===== src/rtl/pc_unit.sv =====
// Program-counter unit for the IF stage.
// Produces the sequential fetch address and applies exception, jump and
// branch redirects in priority order. Redirects that arrive while the
// front end is stalled are buffered and applied once the stall clears.
// A small run-control FSM (IDLE/RUN/HALT) decides when pc_o is a valid fetch.
module pc_unit #(
    parameter int              XLEN         = 32,
    parameter logic [XLEN-1:0] RESET_VECTOR = '0,
    parameter logic [XLEN-1:0] EXC_VECTOR   = XLEN'(32'h0000_0080),
    parameter int              INSTR_BYTES  = 4
) (
    input  logic            clk_i,
    input  logic            rst_i,
    input  logic            start_i,
    input  logic            stall_i,
    input  logic            hold_i,
    input  logic            halt_i,
    input  logic            branch_i,
    input  logic [XLEN-1:0] branch_tgt_i,
    input  logic            jump_i,
    input  logic [XLEN-1:0] jump_tgt_i,
    input  logic            exc_i,
    output logic [XLEN-1:0] pc_o,
    output logic            pc_valid_o,
    output logic            pend_o,
    output logic            misalign_o,
    output logic [1:0]      state_o
);

    typedef enum logic [1:0] {
        ST_IDLE = 2'b00,
        ST_RUN  = 2'b01,
        ST_HALT = 2'b10
    } state_t;

    // Number of low address bits that must be zero for an instruction fetch.
    localparam int              ALIGN_BITS = $clog2(INSTR_BYTES);
    localparam logic [XLEN-1:0] INCR       = XLEN'(INSTR_BYTES);

    state_t          state_reg;
    logic [XLEN-1:0] pc_reg;
    logic            pend_reg;
    logic [XLEN-1:0] pend_tgt_reg;
    logic            misalign_reg;

    // Per-bit keep mask: bits below ALIGN_BITS are forced to zero in targets.
    logic [XLEN-1:0] align_keep;
    for (genvar gi = 0; gi < XLEN; gi++) begin : g_align
        assign align_keep[gi] = (gi >= ALIGN_BITS);
    end

    logic            stalled;
    logic            buf_valid;
    logic [XLEN-1:0] buf_tgt;
    logic            app_valid;
    logic [XLEN-1:0] app_raw;
    logic [XLEN-1:0] app_aligned;
    logic            app_mis;

    // Redirect selection: what would be buffered if stalled, and what would be
    // applied if not. A buffered redirect outranks same-cycle branch/jump,
    // which come from an instruction that is being squashed.
    always_comb begin
        stalled   = stall_i | hold_i;
        buf_valid = jump_i | branch_i;
        buf_tgt   = jump_i ? jump_tgt_i : branch_tgt_i;
        app_valid = 1'b0;
        app_raw   = '0;
        if (pend_reg) begin
            app_valid = 1'b1;
            app_raw   = pend_tgt_reg;
        end else if (jump_i) begin
            app_valid = 1'b1;
            app_raw   = jump_tgt_i;
        end else if (branch_i) begin
            app_valid = 1'b1;
            app_raw   = branch_tgt_i;
        end
        app_aligned = app_raw & align_keep;
        app_mis     = |(app_raw & ~align_keep);
    end

    // Run-control FSM together with PC, pending buffer and misalign pulse.
    always_ff @(posedge clk_i) begin
        if (rst_i) begin
            state_reg    <= ST_IDLE;
            pc_reg       <= RESET_VECTOR;
            pend_reg     <= 1'b0;
            pend_tgt_reg <= '0;
            misalign_reg <= 1'b0;
        end else begin
            misalign_reg <= 1'b0;
            if (!start_i) begin
                state_reg <= ST_IDLE;
                pc_reg    <= RESET_VECTOR;
                pend_reg  <= 1'b0;
            end else begin
                case (state_reg)
                    ST_IDLE: begin
                        // First RUN cycle fetches at the reset vector.
                        state_reg <= ST_RUN;
                        pc_reg    <= RESET_VECTOR;
                        pend_reg  <= 1'b0;
                    end
                    ST_RUN: begin
                        if (exc_i) begin
                            // Exception flushes the pipe, stalled or not.
                            pc_reg   <= EXC_VECTOR;
                            pend_reg <= 1'b0;
                        end else if (stalled) begin
                            // Hold the PC; newest redirect replaces any older one.
                            if (buf_valid) begin
                                pend_reg     <= 1'b1;
                                pend_tgt_reg <= buf_tgt;
                            end
                        end else begin
                            if (app_valid) begin
                                pc_reg       <= app_aligned;
                                misalign_reg <= app_mis;
                                pend_reg     <= 1'b0;
                            end else if (!halt_i) begin
                                pc_reg <= pc_reg + INCR;
                            end
                            // A same-cycle redirect lands first, then we halt on it.
                            if (halt_i) begin
                                state_reg <= ST_HALT;
                            end
                        end
                    end
                    ST_HALT: begin
                        if (exc_i) begin
                            state_reg <= ST_RUN;
                            pc_reg    <= EXC_VECTOR;
                            pend_reg  <= 1'b0;
                        end
                    end
                    default: begin
                        state_reg <= ST_IDLE;
                        pc_reg    <= RESET_VECTOR;
                        pend_reg  <= 1'b0;
                    end
                endcase
            end
        end
    end

    assign pc_o       = pc_reg;
    assign pc_valid_o = (state_reg == ST_RUN) && !stalled;
    assign pend_o     = pend_reg;
    assign misalign_o = misalign_reg;
    assign state_o    = state_reg;

endmodule

===== config.mk =====
export PLATFORM = asap7
export DESIGN_NAME = pc_unit
export DESIGN_NICKNAME = d
export VERILOG_FILES = /design/src/rtl/pc_unit.sv
export SDC_FILE = /design/constraint.sdc
export NUM_CORES = 1
export LEC_CHECK = 0
export BUFFER_PORTS_ARGS = -buffer_cell BUFx2_ASAP7_75t_R
export CORE_MARGIN = 1
export CORE_UTILIZATION = 40
export CORNER = TC
export DETAILED_ROUTE_END_ITERATION = 7
export PLACE_DENSITY = 0.69
export SLEW_MARGIN = 20
export SYNTH_ARGS = -nofsm -noshare
export SYNTH_HDL_FRONTEND = slang
export SYNTH_SLANG_ARGS = --single-unit

===== constraint.sdc =====
# times in ps, capacitances in fF
create_clock -name clk_i -period 298 [get_ports clk_i]
set_input_delay 59.6 -clock clk_i [delete_from_list [all_inputs] [get_ports clk_i]]
set_output_delay 59.6 -clock clk_i [all_outputs]
set_load 2 [all_outputs]

After elaboration in Yosys (flattened, before gate mapping)
Index checks and enable logic that the tools add are counted.

Add/sub/neg operators: 1. Equality and inequality tests: 10. Mux-type cells: 24. Bitwise gates (word level): 6. Reductions and logical operators: 10.

Operators with widths (number): $mux W32 (9); $pmux W32 S2 (1); $add A32 B3 Y32 const B (1); $ne A4 B4 Y1 const B (3); $mux W1 (8); $mux W2 (4); $ne A2 B2 Y1 const B (4); $pmux W2 S3 (1); $reduce_and A3 Y1 (2); $reduce_or A6 Y1 (1); $reduce_and A5 Y1 (1); $not A1 Y1 (4); $reduce_and A4 Y1 (1); $reduce_or A2 Y1 (2); $ne A3 B3 Y1 const B (1); $eq A2 B1 Y1 const B (1); $eq A2 B2 Y1 const B (1); $logic_not A2 Y1 (1); $or A1 B1 Y1 (2); $pmux W1 S2 (1); $logic_and A1 B1 Y1 (1); $logic_not A1 Y1 (1).

Register bits after elaboration: 68. Input bits: 73. Output and inout bits: 37. Word-level logic and storage cells: 56.

Logic depth before layout (Yosys ltp)
Gate-level depths: netlist of the first run.

Word-level depth: 7. Depth in mapped cells: 8.

Worst setup path after synthesis of the first run
Ideal clock, no wire load.

Path type: reg-to-reg. Start point: reg pc_reg[5], in the netlist pc_o[5]. End point: reg pc_reg[20], in the netlist pc_o[20]. Setup time: 17.9 ps. Arrival: 305.7 ps. Path slack: -25.6 ps. Stages on the path, launching flop included: 8. Path buffers: 1. Clock period less this slack: 323.6 ps. Cell sequence: DFFHQNx1 -> OR5x1 -> BUFx6f -> OR5x1 -> OR5x1 -> NAND2x1 -> AND4x1 -> OA21x2.

Cells in the longest elaborated chain, start to end: 6.

Ends and longest elaborated chain: start: declaration (line 41) `logic [XLEN-1:0] pc_reg;`; start signal: assignment (line 118) `pc_reg <= app_aligned;`; start signal: assignment (line 122) `pc_reg <= pc_reg + INCR;`; $add A32 B3 Y32 (line 122); $mux W32 (line 121) `end else if (!halt_i) begin`; $mux W32 (line 117) `if (app_valid) begin`; $mux W32 (line 110) `end else if (stalled) begin`; $mux W32 (line 106) `if (exc_i) begin`; $pmux W32 S2 (line 98) `case (state_reg)`.

Every way passes these cells. The select of a mux whose other input is x is not followed. A chain may end at the register's enable or synchronous reset.

Final worst setup path of the first run
Start point: reg pc_reg[16], in the netlist pc_o[16]. End point: reg pc_reg[28], in the netlist pc_o[28].

Same word-level chain as after synthesis.

==> results_dict.tcl, run 1 <==
set metrics [dict create \
    powerDensity_mw_per_mm2 7090 \
    fillers 883 \
    crit_path_max_incr_delay_ps 65 \
    grt_pass1_wl_mm 2.63 \
    hp-class "input port to register" \
    syn-instance-count 541 \
    ys.warnings.count 1 \
    synth_ff_type "DFFHQNx1" \
    clk_pin_slew_ps 23 \
    cp-start-kind "register" \
    largest_reg_flops 32 \
    async_flop_share_pct 0 \
    setup_viol 0 \
    wl_mm 1.72 \
    fmax_mhz 3360 \
    p_int_mw 0.411 \
    p_comb_share_pct 18.2 \
    worst_pin_slew_ps 87.3 \
    routedWlPerCell_um 2.24 \
    drive_gt1_share_pct 45.6 \
    synth_seq_cells 66 \
    cts_tree "built" \
    groute.usage.overall_pct 9.63 \
    vdd_drop_max_v 0.00283 \
    fin_crit_ps 298 \
    synthToLayoutAreaGrowth_pct 22.3 \
    crit_chain "OR4x1, OR5x1, OR3x2, OR3x1, AO32x1, OA21x2" \
    p_seq_share_pct 48.5 \
    cts_buffers 9 \
    synthTopCellsByArea "DFFHQNx1 30%, NAND2x1 8.0%, OA211x2 7.4%" \
    synth_area_um2 64.3 \
    drtIter0Drc 163 \
    leakage_nw 77.1 \
    start_util_pct 41.0 \
    tns_ps 0 \
    p_sw_mw 0.146 \
    portBuffers 107 \
    yosys.area.top_type_share_pct 29.9 \
    fin_crit_sh_pct 99.9 \
    vias 5912 \
    clock_path_buffers 2 \
    grt_overflow 0 \
    drcViolationCount 0 \
    place_congestion 0.586 \
    place_inst 749 \
    grt_max_degree 53 \
    final_max_slew_viol_count 0 \
    n_antenna_cell 0 \
    die_h_um 14.7 \
    ant_nets 0 \
    cts.sinks 66 \
    ys_seq_area_share_pct 29.9 \
    instances_no_fill 769 \
    arrival_ps 359 \
    drt_pass1_iterations 4 \
    layout.nets 746 \
    grt_pass1_vias 5306 \
    synth_cell_types 35 \
    viasPerCell 7.69 \
    io-pin-count 110 \
    outcome "finished clean" \
    final-hold-violation-count 0 \
    switching_share_pct 26.2 \
    core_area_um2 157 \
    fin_skew_ps 4.50 \
    ctsHoldBuffers 0 \
    dp_hpwl_mm 1.34 \
    avgSynthCellArea_um2 0.119 \
    power.clock.fraction_pct 33.3 \
    clock_latency_ps 64 \
    dieArea_um2 215 \
    cap_violations 0 \
    rsz0062_at_grt "true" \
    endpoint_kind "register" \
    h-tree-depth 3 \
    cp_slowest_cell "DFFHQNx1" \
    critical_path.max_fanout 4 \
    max-slew-margin-rel_pct 72.7 \
    required_ps 359 \
    chipWidth_um 14.7 \
    placementRows 46 \
    cts_root_buf "BUFx4" \
    critical_path_class "register to register" \
    yosys.area.top_type "DFFHQNx1" \
]
worst max-delay path: cells and delay by family (launching register included):
family             cells  cell delay, ps
DFF                    1              65
AOI/OAI and AO/OA      2              55
and+or+nand+nor        4             175
cells in the mapped netlist (6+ instances only):
library cell   n
AO221x1       25
AND2x2        52
BUFx2         38
OAI21x1        7
OR5x1          6
INVx1         53
AO32x1        25
NAND2x1       59
OR3x1         16
DFFHQNx1      66
NOR2x1         6
OR2x2          9
AO21x1        47
OA21x2        20
OR4x1         16
AND3x1        12
OA211x2       41
AO22x1         6
final timing paths:
check / from / endpoint / slack (ps) / cells after the start
worst min-delay path: start_i / pc_o[24] / 33 / 3
worst max-delay path: pc_o[16] / pc_o[28] / 0.4 / 6
worst max register to register: pc_o[16] / pc_o[28] / 0.4 / 6
worst min register to register: pend_tgt_reg[7] / pend_tgt_reg[7] / 77 / 2
per-layer routing:
layer / up-vias / routed length [µm] / GRT usage (%)
M1: 2246 / - / -
M2: 3099 / 667 / 22.9
M3: 485 / 767 / 17.7
M4: 82 / 212 / 3.33
M5: 0 / 75 / 3.18
M6: 0 / 0 / 0
M7: - / 0 / 0
power groups by stage:
stage | combinational [mW] | sequential [mW] | clock, mW
floorplan | 0.0682 | 0.281 | 0
global placement | 0.0996 | 0.281 | 0
detailed placement | 0.100 | 0.281 | 0
CTS | 0.101 | 0.270 | 0.186
global route | 0.106 | 0.270 | 0.194
finish | 0.102 | 0.270 | 0.186
cell usage in the layout (no fill, tap or decap), types with 25 or more instances in the layout:
master    instances
AND2x2           52
AO21x1           47
AO221x1          25
AO32x1           25
BUFx2           108
BUFx3            43
DFFHQNx1         66
INVx1            51
NAND2x1          59
OA211x2          41
area by class of cell:
class | count | area [µm²] | area share (%)
well taps | 92 | 2.68 | 3.41
clock buffers | 14 | 1.55 | 1.97
flip-flops and latches | 66 | 19.2 | 24.5
multi-input cells | 381 | 39.6 | 50.4
tie cells | 2 | 0.0875 | 0.111
repair buffers | 160 | 13.0 | 16.6
clock inverters | 1 | 0.0729 | 0.0927
inverters | 53 | 2.36 | 3.00
per-stage QoR:
| step | area (µm²) | power (mW) | setup WS [ps] | util, % | hold slack (ps) |
|---|---|---|---|---|---|
| detailed placement | 76.6 | 0.382 | -10.6 | 48.8 | 74.5 |
| finish | 78.6 | 0.558 | 0.427 | 50.1 | 33.2 |
| floorplan | 64.4 | 0.349 | -25.6 | - | 70.0 |
| global route | 78.6 | 0.570 | -5.13 | 50.1 | 31.4 |
| CTS | 78.3 | 0.557 | 0.0112 | 49.9 | 30.8 |
| global placement | 76.6 | 0.381 | -8.01 | 48.8 | 72.4 |
what timing repair did:
item,CTS,global route
endpoints found under the hold margin,0,0
resized for setup,1,0
setup buffers,1,4
pin swaps,7,1
endpoints found under the setup margin,3,6
cells by family (layout without fill, tap and decap cells):
kind of cell | count (synthesis) | in the layout | synth area share (%)
compound gates | 188 | 188 | 33.7
simple gates | 188 | 188 | 26.7
buf+inv | 93 | 228 | 8.37
flops | 66 | 66 | 29.9
xor+xnor | 5 | 5 | 1.27
other cells | 1 | 2 | 0.0680
No activity file was read; power rests on OpenSTA's default activity.
==> run 2: changes to the inputs <==
Settings changed: MAX_ROUTING_LAYER set to M5.
==> results_dict.tcl, run 2 (same netlist as run 1, synthesis figures left out) <==
set metrics [dict create \
    cts_tree "built" \
    cap_violations 0 \
    drive_gt1_share_pct 46.1 \
    multi_input_area_um2 39.6 \
    place_congestion 0.646 \
    clk_pin_slew_ps 23 \
    drcViolationCount 0 \
    cts.sinks 66 \
    vdd_drop_max_v 0.00197 \
    die_h_um 14.7 \
    worst_pin_slew_ps 90.1 \
    instances_no_fill 775 \
    min_from "start_i" \
    fillers 874 \
    synthToLayoutAreaGrowth_pct 23.0 \
    ctsHoldBuffers 0 \
    reg2reg_from "pc_o[16]" \
    regArea_um2 19.2 \
    final-hold-violation-count 0 \
    dp_hpwl_mm 1.33 \
    post-route-util_pct 50.4 \
    placementRows 46 \
    switching_share_pct 26.9 \
    leakage_nw 78.4 \
    drtIter0Drc 192 \
    layout_common_cells "109 x BUFx2, 66 x DFFHQNx1, 59 x NAND2x1, 52 x AND2x2, 51 x INVx1" \
    grt_overflow 0 \
    clock_path_buffers 2 \
    clock_latency_ps 63 \
    r2r_cells 6 \
    n_antenna_cell 0 \
    fmax_mhz 3340 \
    critPathCapture "pc_o[28]" \
    grt_pass1_wl_mm 2.62 \
    viasPerCell 7.62 \
    groute.usage.overall_pct 12.5 \
    p_seq_share_pct 49.9 \
    h-tree-depth 3 \
    start_util_pct 41.0 \
    dieArea_um2 215 \
    routedWlPerCell_um 2.23 \
    violations "setup timing" \
    core_area_um2 157 \
    crit_path_start "pc_o[16]" \
    drt_pass1_iterations 4 \
    crit_chain "OR4x1, OR5x1, OR3x2, OR3x1, AO32x1, OA21x2" \
    chipWidth_um 14.7 \
    power.clock.fraction_pct 31.3 \
    powerDensity_mw_per_mm2 6850 \
    grt_max_degree 53 \
    final_max_slew_viol_count 0 \
    cp_slowest_cell "DFFHQNx1" \
    p_sw_mw 0.146 \
    portBuffers 107 \
    largest_reg_flops 32 \
    fin_crit_sh_pct 101 \
    ant_nets 0 \
    crit_path_max_incr_delay_ps 65 \
    io-pin-count 110 \
    worst_r2r_endpoint "pc_o[28]" \
    setup_ws_ps -1.76 \
    hp-class "input port to register" \
    fin_skew_ps 4.22 \
    grt_pass1_vias 5288 \
    required_ps 358 \
    max-slew-margin-rel_pct 71.8 \
    setup_viol 1 \
    arrival_ps 360 \
    cts_root_buf "BUFx4" \
    wl_mm 1.73 \
    vias 5909 \
    power_mw 0.541 \
    place_inst 748 \
    cts_buffers 9 \
    final_common_cell "BUFx2" \
    hold_path_depth 3 \
    critical_path.max_fanout 4 \
    cp-start-kind "register" \
    fin_crit_ps 300 \
    outcome "finished, violations left" \
    p_int_mw 0.396 \
    layout.nets 752 \
    rsz0062_at_grt "true" \
    reg2reg_slack_ps -2 \
    p_comb_share_pct 18.7 \
    endpoint_kind "register" \
    critical_path_class "register to register" \
]
run 2: cell count changes in the layout (fill, tap and decap cells not counted):
cell	change
BUFx10	-1
BUFx12f	+1
BUFx2	+1
BUFx3	+7
BUFx4f	-1
BUFx6f	-2
INVx4	+1
run 2: final cells by class:
class                           count  share of cell area (%)
Sequential cell                    66                    24.3
Inverter                           53                    3.01
Multi-Input combinational cell    381                    50.1
Tap cell                           92                    3.39
Tie cell                            2                   0.111
Clock inverter                      2                   0.184
Timing Repair Buffer              166                    17.2
Clock buffer                       13                    1.64
run 2: how the worst min path moves through the flow:
stage / end / slack, ps
final: pc_o[24] / 31
after global routing: pc_o[24] / 28
after CTS: pc_o[24] / 30
after detailed placement: pc_o[30] / 75
after global placement: pc_o[30] / 73
after floorplan: pc_o[30] / 70
run 2: repair_timing:
item | CTS | global route
setup buffers | 2 | 10
pin swaps | 6 | 5
gates resized for setup | 3 | 0
endpoints found under the setup margin | 3 | 6
run 2: metal layers:
| metal | routed length [µm] | track usage [%] | up-vias | share of wire [%] |
|---|---|---|---|---|
| M4 | 165 | 2.29 | 92 | 9.6 |
| M1 | - | - | 2256 | - |
| M3 | 780 | 17.8 | 472 | 45 |
| M6 | 0 | - | 0 | 0 |
| M2 | 703 | 23.2 | 3089 | 41 |
| M7 | 0 | - | - | 0 |
| M5 | 75 | 3.49 | 0 | 4.3 |
run 2: stage by stage:
step | setup slack (ps) | hold slack [ps] | setup TNS [ps] | instance area, µm²
floorplan | -25.6 | 70.0 | -92.5 | 64.4
global placement | -5.68 | 72.8 | -5.68 | 76.5
detailed placement | -7.23 | 74.6 | -7.98 | 76.5
CTS | 0.0736 | 29.6 | 0 | 78.2
global route | -6.58 | 27.7 | -14.1 | 79.1
finish | -1.76 | 31.1 | -1.76 | 79.1
run 2: worst max-delay path: cells and delay by family (launching register included):
| family | cells | cell delay [ps] |
|---|---|---|
| DFF | 1 | 65 |
| and+or+nand+nor | 4 | 176 |
| AOI/OAI and AO/OA | 2 | 55 |
run 2: power groups by stage:
stage | clock, mW | combinational [mW] | sequential, mW
after CTS | 0.170 | 0.100 | 0.270
final | 0.170 | 0.101 | 0.270
after global routing | 0.177 | 0.106 | 0.270
after floorplan | 0 | 0.0682 | 0.281
after global placement | 0 | 0.0989 | 0.281
after detailed placement | 0 | 0.0999 | 0.281
